`config.mk`:
```
export PLATFORM = ihp-sg13g2
export DESIGN_NAME = button_debouncer
export DESIGN_NICKNAME = d
export VERILOG_FILES = /design/src/rtl/button_debouncer.sv
export SDC_FILE = /design/constraint.sdc
export NUM_CORES = 1
export LEC_CHECK = 0
export BUFFER_PORTS_ARGS = -buffer_cell sg13g2_buf_2
export CAP_MARGIN = 20
export CORE_MARGIN = 20
export CORE_UTILIZATION = 57
export DETAILED_ROUTE_END_ITERATION = 10
export PLACE_DENSITY_LB_ADDON = 0.25
export SETUP_SLACK_MARGIN = 0.15
export SLEW_MARGIN = 25
export SYNTH_ARGS = -nofsm -noshare
export SYNTH_HDL_FRONTEND = slang
export SYNTH_SLANG_ARGS = --single-unit
export TNS_END_PERCENT = 1
```
`constraint.sdc`:
```
create_clock -name clk -period 2 [get_ports clk]
set_input_delay 0 -clock clk [delete_from_list [all_inputs] [get_ports clk]]
set_output_delay 0 -clock clk [all_outputs]
set_load 0.1 [all_outputs]
```
`src/rtl/button_debouncer.sv`:
```
// Per-button synchronizer, debounce FSM and auto-repeat timer.
// Outputs are a registered debounced level plus single-cycle press, release
// and repeat strobes. No combinational path exists from btn_in to any output.
module button_debouncer #(
    parameter int unsigned CLK_FREQ_MHZ    = 100,
    parameter int unsigned NUM_BTN         = 5,
    parameter int unsigned DEBOUNCE_US     = 20000,
    parameter int unsigned REPEAT_DELAY_US = 500000,
    parameter int unsigned REPEAT_RATE_US  = 100000
) (
    input  logic               clk,
    input  logic               rst_n,
    input  logic [NUM_BTN-1:0] btn_in,
    output logic [NUM_BTN-1:0] btn_level,
    output logic [NUM_BTN-1:0] btn_press,
    output logic [NUM_BTN-1:0] btn_release,
    output logic [NUM_BTN-1:0] btn_repeat
);

    localparam int unsigned DEB_CYC  = DEBOUNCE_US * CLK_FREQ_MHZ;
    localparam int unsigned RDLY_CYC = REPEAT_DELAY_US * CLK_FREQ_MHZ;
    localparam int unsigned RPT_CYC  = REPEAT_RATE_US * CLK_FREQ_MHZ;
    localparam int unsigned RPT_MAX  = (RDLY_CYC > RPT_CYC) ? RDLY_CYC : RPT_CYC;
    localparam int unsigned CNT_W    = ($clog2(DEB_CYC + 1) > 0) ? $clog2(DEB_CYC + 1) : 1;
    localparam int unsigned RPT_W    = ($clog2(RPT_MAX + 1) > 0) ? $clog2(RPT_MAX + 1) : 1;
    localparam bit          REPEAT_EN = (REPEAT_DELAY_US != 0);

    // Terminal counts: a count of N cycles ends when the counter holds N-1.
    localparam logic [CNT_W-1:0] DEB_LAST  = CNT_W'(DEB_CYC - 1);
    localparam logic [RPT_W-1:0] RDLY_LAST = RPT_W'(RDLY_CYC - 1);
    localparam logic [RPT_W-1:0] RPT_LAST  = RPT_W'(RPT_CYC - 1);

    typedef enum logic [1:0] {
        StReleased,
        StPressPend,
        StPressed,
        StReleasePend
    } state_e;

    logic [NUM_BTN-1:0] sync1_q, sync1_d;
    logic [NUM_BTN-1:0] sync2_q, sync2_d;
    logic [NUM_BTN-1:0] level_q, level_d;
    logic [NUM_BTN-1:0] press_q, press_d;
    logic [NUM_BTN-1:0] release_q, release_d;
    logic [NUM_BTN-1:0] repeat_q, repeat_d;
    // Set while waiting for the first repeat (long delay), cleared afterwards.
    logic [NUM_BTN-1:0] first_q, first_d;

    state_e           state_q [NUM_BTN];
    state_e           state_d [NUM_BTN];
    logic [CNT_W-1:0] cnt_q   [NUM_BTN];
    logic [CNT_W-1:0] cnt_d   [NUM_BTN];
    logic [RPT_W-1:0] rpt_q   [NUM_BTN];
    logic [RPT_W-1:0] rpt_d   [NUM_BTN];

    // Two-stage synchronizer input chain.
    always_comb begin
        sync1_d = btn_in;
        sync2_d = sync1_q;
    end

    // Debounce FSM and repeat timer next-state, one independent lane per button.
    always_comb begin
        state_d   = state_q;
        cnt_d     = cnt_q;
        rpt_d     = rpt_q;
        first_d   = first_q;
        level_d   = level_q;
        press_d   = '0;
        release_d = '0;
        repeat_d  = '0;
        for (int unsigned i = 0; i < NUM_BTN; i++) begin
            unique case (state_q[i])
                StReleased: begin
                    if (sync2_q[i]) begin
                        state_d[i] = StPressPend;
                        cnt_d[i]   = '0;
                    end
                end
                StPressPend: begin
                    if (!sync2_q[i]) begin
                        state_d[i] = StReleased;
                    end else if (cnt_q[i] == DEB_LAST) begin
                        state_d[i] = StPressed;
                        level_d[i] = 1'b1;
                        press_d[i] = 1'b1;
                        rpt_d[i]   = '0;
                        first_d[i] = 1'b1;
                    end else begin
                        cnt_d[i] = cnt_q[i] + CNT_W'(1);
                    end
                end
                StPressed: begin
                    if (!sync2_q[i]) begin
                        state_d[i] = StReleasePend;
                        cnt_d[i]   = '0;
                    end else if (REPEAT_EN) begin
                        if (rpt_q[i] == (first_q[i] ? RDLY_LAST : RPT_LAST)) begin
                            repeat_d[i] = 1'b1;
                            rpt_d[i]    = '0;
                            first_d[i]  = 1'b0;
                        end else begin
                            rpt_d[i] = rpt_q[i] + RPT_W'(1);
                        end
                    end
                end
                StReleasePend: begin
                    // Repeat timer stays frozen here; it resumes on a bounce back.
                    if (sync2_q[i]) begin
                        state_d[i] = StPressed;
                    end else if (cnt_q[i] == DEB_LAST) begin
                        state_d[i]   = StReleased;
                        level_d[i]   = 1'b0;
                        release_d[i] = 1'b1;
                    end else begin
                        cnt_d[i] = cnt_q[i] + CNT_W'(1);
                    end
                end
                default: begin
                    state_d[i] = StReleased;
                end
            endcase
        end
    end

    // State registers; reset abandons any pending event without a strobe.
    always_ff @(posedge clk or negedge rst_n) begin
        if (!rst_n) begin
            sync1_q   <= '0;
            sync2_q   <= '0;
            level_q   <= '0;
            press_q   <= '0;
            release_q <= '0;
            repeat_q  <= '0;
            first_q   <= '0;
            for (int unsigned i = 0; i < NUM_BTN; i++) begin
                state_q[i] <= StReleased;
                cnt_q[i]   <= '0;
                rpt_q[i]   <= '0;
            end
        end else begin
            sync1_q   <= sync1_d;
            sync2_q   <= sync2_d;
            level_q   <= level_d;
            press_q   <= press_d;
            release_q <= release_d;
            repeat_q  <= repeat_d;
            first_q   <= first_d;
            state_q   <= state_d;
            cnt_q     <= cnt_d;
            rpt_q     <= rpt_d;
        end
    end

    assign btn_level   = level_q;
    assign btn_press   = press_q;
    assign btn_release = release_q;
    assign btn_repeat  = repeat_q;

endmodule

```
==> metrics.md, run 1 <==
| Metric | Value |
|---|---|
| Outcome | complete, no violations |
| R2r worst-path depth | 7 |
| DR WL/cell | 23.6 um |
| CTS root buf | buf_8 |
| Largest net degree at the start of global routing | 9 |
| Initial Utilization | 58.9% |
| Initial antenna violation count | 0 |
| Synth top area share | 48.9% |
| Mapped Area | 28100 um2 |
| Pwr dens | 431 nW/um2 |
| Peak supply drop | 11.8 mV |
| RSZ-0062 raised after global routing | true |
| ANT nets after route | 0 |
| Leading area contributor after synthesis | dfrbpq_1 |
| Nets | 1787 |
| Measured slew at the worst slew-check pin | 0.400 ns |
| DRC Markers | 0 |
| PortBufs | 26 |
| Worst setup EP type | flop |
| R2r endpoint | rpt_q[74]$_DFFE_PN0P_ |
| CTS Sinks | 280 |
| Yosys cell types | 40 |
| Design area | 29800 um2 |
| Core area | 47700 um2 |
| Clock Skews | 0.00829 ns |
| Area after DPL | 27700 um2 |
| Antenna diodes | 0 |
| Synth Register Bits | 280 |
| Critical path launch point type | flop |
| Fmax | 575 MHz |
| WS Path Type | flop to flop |
| Hold Crit Class | input port to asynchronous set/reset pin |
| CTS tree | done |
| Predominant post-synthesis flop cell | dfrbpq_1 |
| Slew Limit Fails | 0 |
| Die height | 262 um |
| Die ar. | 68600 um2 |
| Req. time, crit path | 2.18 ns |
| Finish-stage setup viols | 0 |
| Avg Inst Size Synth | 16.2 um2 |
| Num rows | 57 |
| Hpwl dp | 30200 um |
| Critical R2R Launch | cnt_q[43]$_DFFE_PN0P_ |
| Worst setup margin | 0.261 ns |
| CP arrival | 1.92 ns |
| Drt total wl | 42100 um |
| Final Cycle Share | 86.9% |
| Vias per cell | 6.71 |
| CTS clk-pin slew, worst paths | 0.02 ns |
| YS warnings | 1 |
| Vias in the first global route | 11922 |
| Final-layout fill cell count | 2340 |
| Placement Setup Slack | 0.242 ns |
| Area of the multi-input gates | 12400 um2 |
| Longest Clk Path Bufs | 3 |
| Seq/Total Area, Yosys | 48.9% |
| IO Pins | 27 |
| Leakage power | 1280 nW |
| Die Wd | 262 um |
| Post-synth top cells | dfrbpq_1, nor2_1, nand4_1 |
| Setup TNS | 0 ns |
| Max_cap viols | 0 |
| GRT Total Usage | 8.00% |
| Gr ovfl total | 0 |
| DR iter-0 viols | 766 |
| Share of cells above drive strength 1 | 6.28% |
| Hold Fails Final Rpt | 0 |
| Register area | 13700 um2 |
| TritonCTS Buffers | 44 |
| Max-fanout violation count | 0 |
| Most frequent cell after synthesis | dfrbpq_1 |
| First-pass GRT wire length | 70300 um |
| Syn Nets | 1743 |
| Slew HR | 84.1% |
| N_taps | 0 |
| Reg2Reg Setup Slack | 0.26 ns |
| DR pass1 iterations | 5 |
| Critical-path maximum fanout | 8 |
| Area contributors post-synth | dfrbpq_1, nor2_1, xnor2_1, nand4_1, xor2_1 |
| Layout area overhead | 6.26% |
| Clock Latency Late Sink | 0.30 ns |
| Final Wtd Congestion | 0.478 |
| Tmin final | 1.74 ns |
| Vias | 11961 |
| Mapped Cells | 1736 |
| CTS H-tree lvls | 3 |
[layer usage]
metal / GRT usage [%] / wire length [um]
Metal2: 20.0 / 22600
Metal3: 12.7 / 18400
Metal4: 0.0755 / 1130
Metal5: 0 / 0
[worst max-delay path, cell delays in order (launching register included)]
cell	delay (ns)
dfrbpq_1	0.23
and4_1	0.23
and4_1	0.22
and3_1	0.21
nand4_1	0.30
nand2_2	0.19
buf_1	0.18
nor2_1	0.07
[registers in the layout (all words and copies together) (netlist names)]
name         count
btn_release      5
btn_repeat       5
cnt_q          105
sync2_q          5
btn_level        5
state_q         10
btn_press        5
first_q          5
rpt_q          130
sync1_q          5
[final cells by class]
cell class | instances | share of cell area (%)
sequential | 280 | 46.0
multi-input combinational | 1225 | 41.6
clock buffer | 49 | 6.80
timing repair buffer | 151 | 4.06
inverter | 78 | 1.50
[worst max path at each step]
stage	slack [ns]	cells past startpoint	from	to
final	0.26	7	cnt_q[43]$_DFFE_PN0P_	rpt_q[74]$_DFFE_PN0P_
after global routing	0.09	7	cnt_q[43]$_DFFE_PN0P_	rpt_q[74]$_DFFE_PN0P_
after floorplan	0.60	12	cnt_q[42]$_DFFE_PN0P_	rpt_q[74]$_DFFE_PN0P_
after global placement	0.27	7	rpt_q[104]$_DFFE_PN0P_	rpt_q[124]$_DFFE_PN0P_
after detailed placement	0.24	7	rpt_q[104]$_DFFE_PN0P_	rpt_q[124]$_DFFE_PN0P_
after CTS	0.23	7	rpt_q[104]$_DFFE_PN0P_	rpt_q[124]$_DFFE_PN0P_
[metrics by stage]
step / total power [mW] / cells / util (%) / hold slack (ns)
3_3_place_gp: 8.07 / 1729 / 58.1 / 0.0909
4_1_cts: 12.9 / 1783 / 62.5 / 0.0733
2_1_floorplan: 7.96 / 1736 / - / 0.0322
3_5_place_dp: 8.08 / 1729 / 58.1 / 0.0910
6_report: 12.9 / 1783 / 62.5 / 0.0789
5_1_grt: 13.2 / 1783 / 62.5 / 0.0767
[placed cells by master, fill, tap and decap left out, drive strengths merged, types with 78 or more instances in the layout]
cell type and n:
o21ai 90, nand3 97, xnor2 90, nand4 117, inv 78, nand2 116
a21oi 84, buf 195, dfrbpq 280, nor2 214
[logic make-up after synthesis]
logic type	Yosys count	share of synthesized area (%)
simple gates	846	28.1
flops	280	48.9
buf+inv	231	6.91
compound gates	207	7.07
xor+xnor	158	8.17
mux	14	0.912
[power by group]
part | total, mW | internal, mW | switching (mW)
clock network | 4.84 | 3.22 | 1.62
registers | 7.75 | 7.69 | 0.0606
logic | 0.271 | 0.0917 | 0.179
[timing repair]
item,CTS,global route
resized for setup,0,1
endpoints found under the hold margin,5,0
endpoints found under the setup margin,0,15
setup buffers,0,0
hold buffers,5,0
Power figures use the tool's default switching activity.
==> run 2, diff against run 1 <==
--- a/config.mk
+++ b/config.mk
@@ -5,9 +5,10 @@
 export SDC_FILE = /design/constraint.sdc
 export NUM_CORES = 1
 export LEC_CHECK = 0
+export ABC_CLOCK_PERIOD_IN_PS = 2000
 export BUFFER_PORTS_ARGS = -buffer_cell sg13g2_buf_2
 export CAP_MARGIN = 20
-export CORE_MARGIN = 20
+export CORE_MARGIN = 18
 export CORE_UTILIZATION = 57
 export DETAILED_ROUTE_END_ITERATION = 10
 export PLACE_DENSITY_LB_ADDON = 0.25
==> run 2 against run 1 <==
Effect of this change:
- combinational power is 1% lower
- design area is 0.12% higher
- clock skew hardly changed
- hold slack better by 0.074 ns
- sequential power hardly changed
- critical path depth stayed put
- wire length is 0.90% lower
- sequential share of layout area is 0.053 points lower
- clock-buffer cell count stayed put
==> metrics.md, run 2 (synthesis results as in run 1) <==
| Metric | Value |
|---|---|
| DR pass1 iterations | 4 |
| Fmax | 606 MHz |
| CP endpoint | rpt_q[66]$_DFFE_PN0P_ |
| CTS H-tree lvls | 3 |
| Final Cycle Share | 82.6% |
| Die height | 258 um |
| WS Path Type | flop to flop |
| TritonCTS Buffers | 44 |
| Max-fanout violation count | 0 |
| Measured slew at the worst slew-check pin | 0.382 ns |
| Wl on Metal2 | 22900 um |
| Final-layout fill cell count | 2415 |
| Die ar. | 66500 um2 |
| Tmin final | 1.65 ns |
| Final Wtd Congestion | 0.466 |
| CTS clk-pin slew, worst paths | 0.03 ns |
| Biggest register | rpt_q |
| CTS tree | done |
| Max_cap viols | 0 |
| First-pass GRT wire length | 70400 um |
| Pwr Total | 12.9 mW |
| R2r endpoint | rpt_q[66]$_DFFE_PN0P_ |
| Placement Setup Slack | 0.347 ns |
| Combinational power share | 2.1% |
| Commonest non-fill, non-tap cells in the layout | dfrbpq_1, nor2_1, buf_1, nand4_1, nand2_1 |
| Slew Limit Fails | 0 |
| Clock Skews | 0.00798 ns |
| N_taps | 0 |
| Vias in the first global route | 11917 |
| Initial antenna violation count | 0 |
| Antenna diodes | 0 |
| Area after DPL | 27700 um2 |
| CTS root buf | buf_8 |
| Num rows | 58 |
| RSZ-0062 raised after global routing | false |
| Commonest non-fill, non-tap cell in the layout | dfrbpq_1 |
| Req. time, crit path | 2.18 ns |
| Nets | 1794 |
| Outcome | complete, no violations |
| CP arrival | 1.83 ns |
| Setup TNS | 0 ns |
| Hpwl dp | 30700 um |
| Design area | 29900 um2 |
| Pwr dens | 431 nW/um2 |
| Clock share of power | 37.6% |
| IO Pins | 27 |
| Finish-stage setup viols | 0 |
| Critical R2R Launch | cnt_q[42]$_DFFE_PN0P_ |
| Hold Crit Class | input port to flop |
| Fin util | 61.5% |
| CTS Sinks | 280 |
| Die Wd | 258 um |
| Critical-path maximum fanout | 8 |
| Seq pwr share | 60.3% |
| Area of the multi-input gates | 12400 um2 |
| P_sw | 1.84 mW |
| Vias per cell | 6.58 |
| Slew HR | 84.8% |
| DRC Markers | 0 |
| Leakage power | 1330 nW |
| Largest register FFs | 130 |
| PortBufs | 26 |
| Vias | 11774 |
| Metal3 WL | 18100 um |
| GRT Total Usage | 8.34% |
| Register area | 13700 um2 |
| Core area | 48500 um2 |
| Clock Latency Late Sink | 0.31 ns |
| Switch share | 14.3% |
| Largest regs | rpt_q (130), cnt_q (105), state_q (10) |
| Worst setup margin | 0.349 ns |
| Critical path launch point type | flop |
| Hold Fails Final Rpt | 0 |
| Peak supply drop | 7.77 mV |
| Internal cell power | 11.0 mW |
| DR WL/cell | 23.3 um |
| Gr ovfl total | 0 |
| Longest Clk Path Bufs | 3 |
| Post-CTS Setup Inserts | 0 |
| Reg2Reg Setup Slack | 0.35 ns |
| Worst setup EP type | flop |
| Routed wl Metal4 | 757 um |
| Drt total wl | 41700 um |
| DR iter-0 viols | 620 |
| Largest net degree at the start of global routing | 9 |
| Share of cells above drive strength 1 | 5.92% |
| ANT nets after route | 0 |
| Layout area overhead | 6.38% |
| Initial Utilization | 57.8% |
| R2r worst-path depth | 7 |
| Critical Path Start | cnt_q[42]$_DFFE_PN0P_ |
run 2: changes by cell type in the layout (fill, tap and decap cells not counted), sizes merged:
| cell | delta |
|---|---|
| buf | +6 |
| dlygate4sd3 | +1 |
run 2: repair_timing:
item                      4_1_cts  5_1_grt
hold buffers                    6        0
hold endpoints to repair        6        0
resized for setup               0        0
run 2: final cells by class:
cell class	count	area share, %
flip-flops and latches	280	45.9
multi-input cells	1225	41.6
clock buffers	49	6.79
inverters	78	1.50
repair buffers	158	4.21
run 2: stage by stage:
step | hold WS, ns | std cells
finish | 0.153 | 1790
global route | 0.118 | 1790
CTS | 0.126 | 1790
detailed placement | 0.0912 | 1735
global placement | 0.0915 | 1735
floorplan | 0.0322 | 1736
run 2: layer usage:
metal | vias to the layer above | GRT usage, % | part of all wire (%)
Metal1 | 6263 | - | -
Metal2 | 5328 | 20.9 | 55
Metal3 | 181 | 13.2 | 43
Metal4 | 2 | 0 | 1.8
Metal5 | - | 0 | 0.019
run 2: worst min-delay path by stage:
stage / end / slack, ns / start / depth (start not counted)
6_report: sync1_q[0]$_DFF_PN0_ / 0.15 / btn_in[0] / 2
5_1_grt: sync1_q[1]$_DFF_PN0_ / 0.12 / btn_in[1] / 2
4_1_cts: sync1_q[1]$_DFF_PN0_ / 0.13 / btn_in[1] / 2
3_5_place_dp: sync1_q[4]$_DFF_PN0_ / 0.09 / btn_in[4] / 1
3_3_place_gp: sync1_q[2]$_DFF_PN0_ / 0.09 / btn_in[2] / 1
2_1_floorplan: sync1_q[0]$_DFF_PN0_ / 0.03 / btn_in[0] / 0
run 2: critical path: stages (launching register included):
cell and delay [ns]:
dfrbpq_1 0.24, and4_1 0.23, and4_1 0.22, and3_1 0.22, nand4_1 0.20, nand2_2 0.14
buf_1 0.19, nor2_1 0.07
run 2: power by group through the flow:
stage	Clock, mW	Combinational (mW)	Sequential, mW
6_report	4.83	0.267	7.76
5_1_grt	5.09	0.300	7.76
4_1_cts	4.89	0.271	7.75
3_5_place_dp	0	0.261	7.82
3_3_place_gp	0	0.255	7.81
2_1_floorplan	0	0.166	7.80
==> run 3, diff against run 2 <==
--- a/config.mk
+++ b/config.mk
@@ -5,7 +5,7 @@
 export SDC_FILE = /design/constraint.sdc
 export NUM_CORES = 1
 export LEC_CHECK = 0
-export ABC_CLOCK_PERIOD_IN_PS = 2000
+export ABC_CLOCK_PERIOD_IN_PS = 1700
 export BUFFER_PORTS_ARGS = -buffer_cell sg13g2_buf_2
 export CAP_MARGIN = 20
 export CORE_MARGIN = 18
==> constraint.sdc (replaced) <==
create_clock -name clk -period 1.7 [get_ports clk]
set_input_delay 0 -clock clk [delete_from_list [all_inputs] [get_ports clk]]
set_output_delay 0 -clock clk [all_outputs]
set_load 0.1 [all_outputs]
==> run 3 against run 2 <==
Effect of this change:
- design area grew 0.96%
- critical path depth shrank 1
- power grew 18%
- sequential cell count is the same
- combinational power grew 24%
- sequential power grew 18%
- worst setup slack lost 0.20 ns
- critical endpoint is now cnt_q[98]$_DFFE_PN0P_
==> metrics.md, run 3 (synthesis results as in run 1) <==
| Metric | Value |
|---|---|
| Share of cells above drive strength 1 | 7.06% |
| Die Wd | 258 um |
| CTS root buf | buf_8 |
| Clock share of power | 37.6% |
| Commonest non-fill, non-tap cell in the layout | dfrbpq_1 |
| CTS Sinks | 280 |
| Clock Skews | 0.00933 ns |
| Critical Path Start | cnt_q[84]$_DFFE_PN0P_ |
| Final Wtd Congestion | 0.463 |
| Slew Limit Fails | 0 |
| Hold Fails Final Rpt | 0 |
| N_taps | 0 |
| Placed Cells | 1755 |
| Seq pwr share | 60.2% |
| Pwr dens | 503 nW/um2 |
| Tmin final | 1.55 ns |
| CTS clk-pin slew, worst paths | 0.03 ns |
| DR iter-0 viols | 699 |
| Largest net degree at the start of global routing | 9 |
| Critical R2R Launch | cnt_q[84]$_DFFE_PN0P_ |
| Req. time, crit path | 1.88 ns |
| Clock Latency Late Sink | 0.31 ns |
| DR WL/cell | 23.6 um |
| Layout area overhead | 7.40% |
| Combinational power share | 2.2% |
| Die height | 258 um |
| Largest register FFs | 130 |
| WS Path Type | flop to flop |
| Internal cell power | 13.0 mW |
| Num rows | 58 |
| Vias | 11991 |
| Longest Clk Path Bufs | 3 |
| TritonCTS Buffers | 44 |
| First-pass GRT wire length | 71200 um |
| DRC Markers | 0 |
| Critical-path maximum fanout | 7 |
| ANT nets after route | 0 |
| Final-layout fill cell count | 2471 |
| Leakage power | 1300 nW |
| Worst hold slack | 0.162 ns |
| Gr ovfl total | 0 |
| Hpwl dp | 31100 um |
| Max-fanout violation count | 0 |
| HP Start | btn_in[2] |
| Peak supply drop | 18.7 mV |
| Drt total wl | 42700 um |
| Fmax | 644 MHz |
| Register area | 13700 um2 |
| Biggest register | rpt_q |
| Outcome | complete, no violations |
| Final Cycle Share | 91.3% |
| Commonest non-fill, non-tap cells in the layout | dfrbpq_1, nor2_1, buf_1, nand4_1, nand2_1 |
| Max_cap viols | 0 |
| IO Pins | 27 |
| Largest regs | rpt_q (130), cnt_q (105), state_q (10) |
| Measured slew at the worst slew-check pin | 0.408 ns |
| PortBufs | 26 |
| Switch share | 14.5% |
| CTS H-tree lvls | 3 |
| Antenna diodes | 0 |
| GRT Total Usage | 8.43% |
| Core area | 48500 um2 |
| Placement Setup Slack | 0.172 ns |
| CP arrival | 1.73 ns |
| Finish-stage setup viols | 0 |
| Pwr Total | 15.2 mW |
| Vias per cell | 6.62 |
| Die ar. | 66500 um2 |
| Initial antenna violation count | 0 |
| RSZ-0062 raised after global routing | true |
| Hold Crit Class | input port to flop |
| Vias in the first global route | 11964 |
| Area of the multi-input gates | 12400 um2 |
| Worst setup margin | 0.148 ns |
| Nets | 1816 |
| CTS tree | done |
| DR pass1 iterations | 5 |
| Slew HR | 83.7% |
| P_sw | 2.20 mW |
| Setup TNS | 0 ns |
| Initial Utilization | 57.8% |
| Finished Layout Cells | 1812 |
| Worst setup EP type | flop |
| Critical path launch point type | flop |
run 3: power groups by stage:
stage               combinational [mW]  sequential, mW  clock [mW]
global placement                 0.309            9.19           0
CTS                              0.336            9.12        5.78
detailed placement               0.322            9.20           0
global route                     0.371            9.13        6.01
floorplan                        0.196            9.17           0
finish                           0.331            9.12        5.71
run 3: final timing paths:
kind	cells after the start	slack [ns]	end
max	6	0.15	cnt_q[98]$_DFFE_PN0P_
min	2	0.16	sync1_q[2]$_DFF_PN0_
max reg2reg	6	0.15	cnt_q[98]$_DFFE_PN0P_
min reg2reg	0	0.19	sync2_q[4]$_DFF_PN0_
max in group asynchronous	5	0.74	cnt_q[20]$_DFFE_PN0P_
min in group asynchronous	2	0.28	rpt_q[127]$_DFFE_PN0P_
run 3: metal layers:
metal   vias to the layer above  global-route usage (%)  wire length (um)
Metal4                        0                  0.0586              1010
Metal3                      183                    13.4             18800
Metal1                     6308                       -                 -
Metal2                     5500                    21.0             22900
Metal5                        -                       0                 0
run 3: stage by stage:
stage / cell area (um2) / util, %
global placement: 28000 / 57.6
finish: 30100 / 62.1
floorplan: 28100 / -
global route: 30100 / 62.1
CTS: 30100 / 62.0
detailed placement: 28000 / 57.6
run 3: timing repair:
action / CTS / global route
gates resized for setup: 0 / 6
endpoints found under the setup margin: 0 / 133
hold buffers: 6 / 0
setup buffers: 0 / 2
hold endpoints to repair: 6 / 0
run 3: layout make-up:
| cell class | instances | share of cell area (%) |
|---|---|---|
| multi-input combinational | 1225 | 41.3 |
| timing repair buffer | 180 | 5.00 |
| sequential | 280 | 45.5 |
| inverter | 78 | 1.48 |
| clock buffer | 49 | 6.72 |
run 3: critical path, cell delays in order, from the launching register on:
cell,delay [ns]
dfrbpq_1,0.23
and4_1,0.26
nand4_1,0.25
nor4_2,0.31
nand4_1,0.19
xor2_1,0.13
nor2_1,0.06
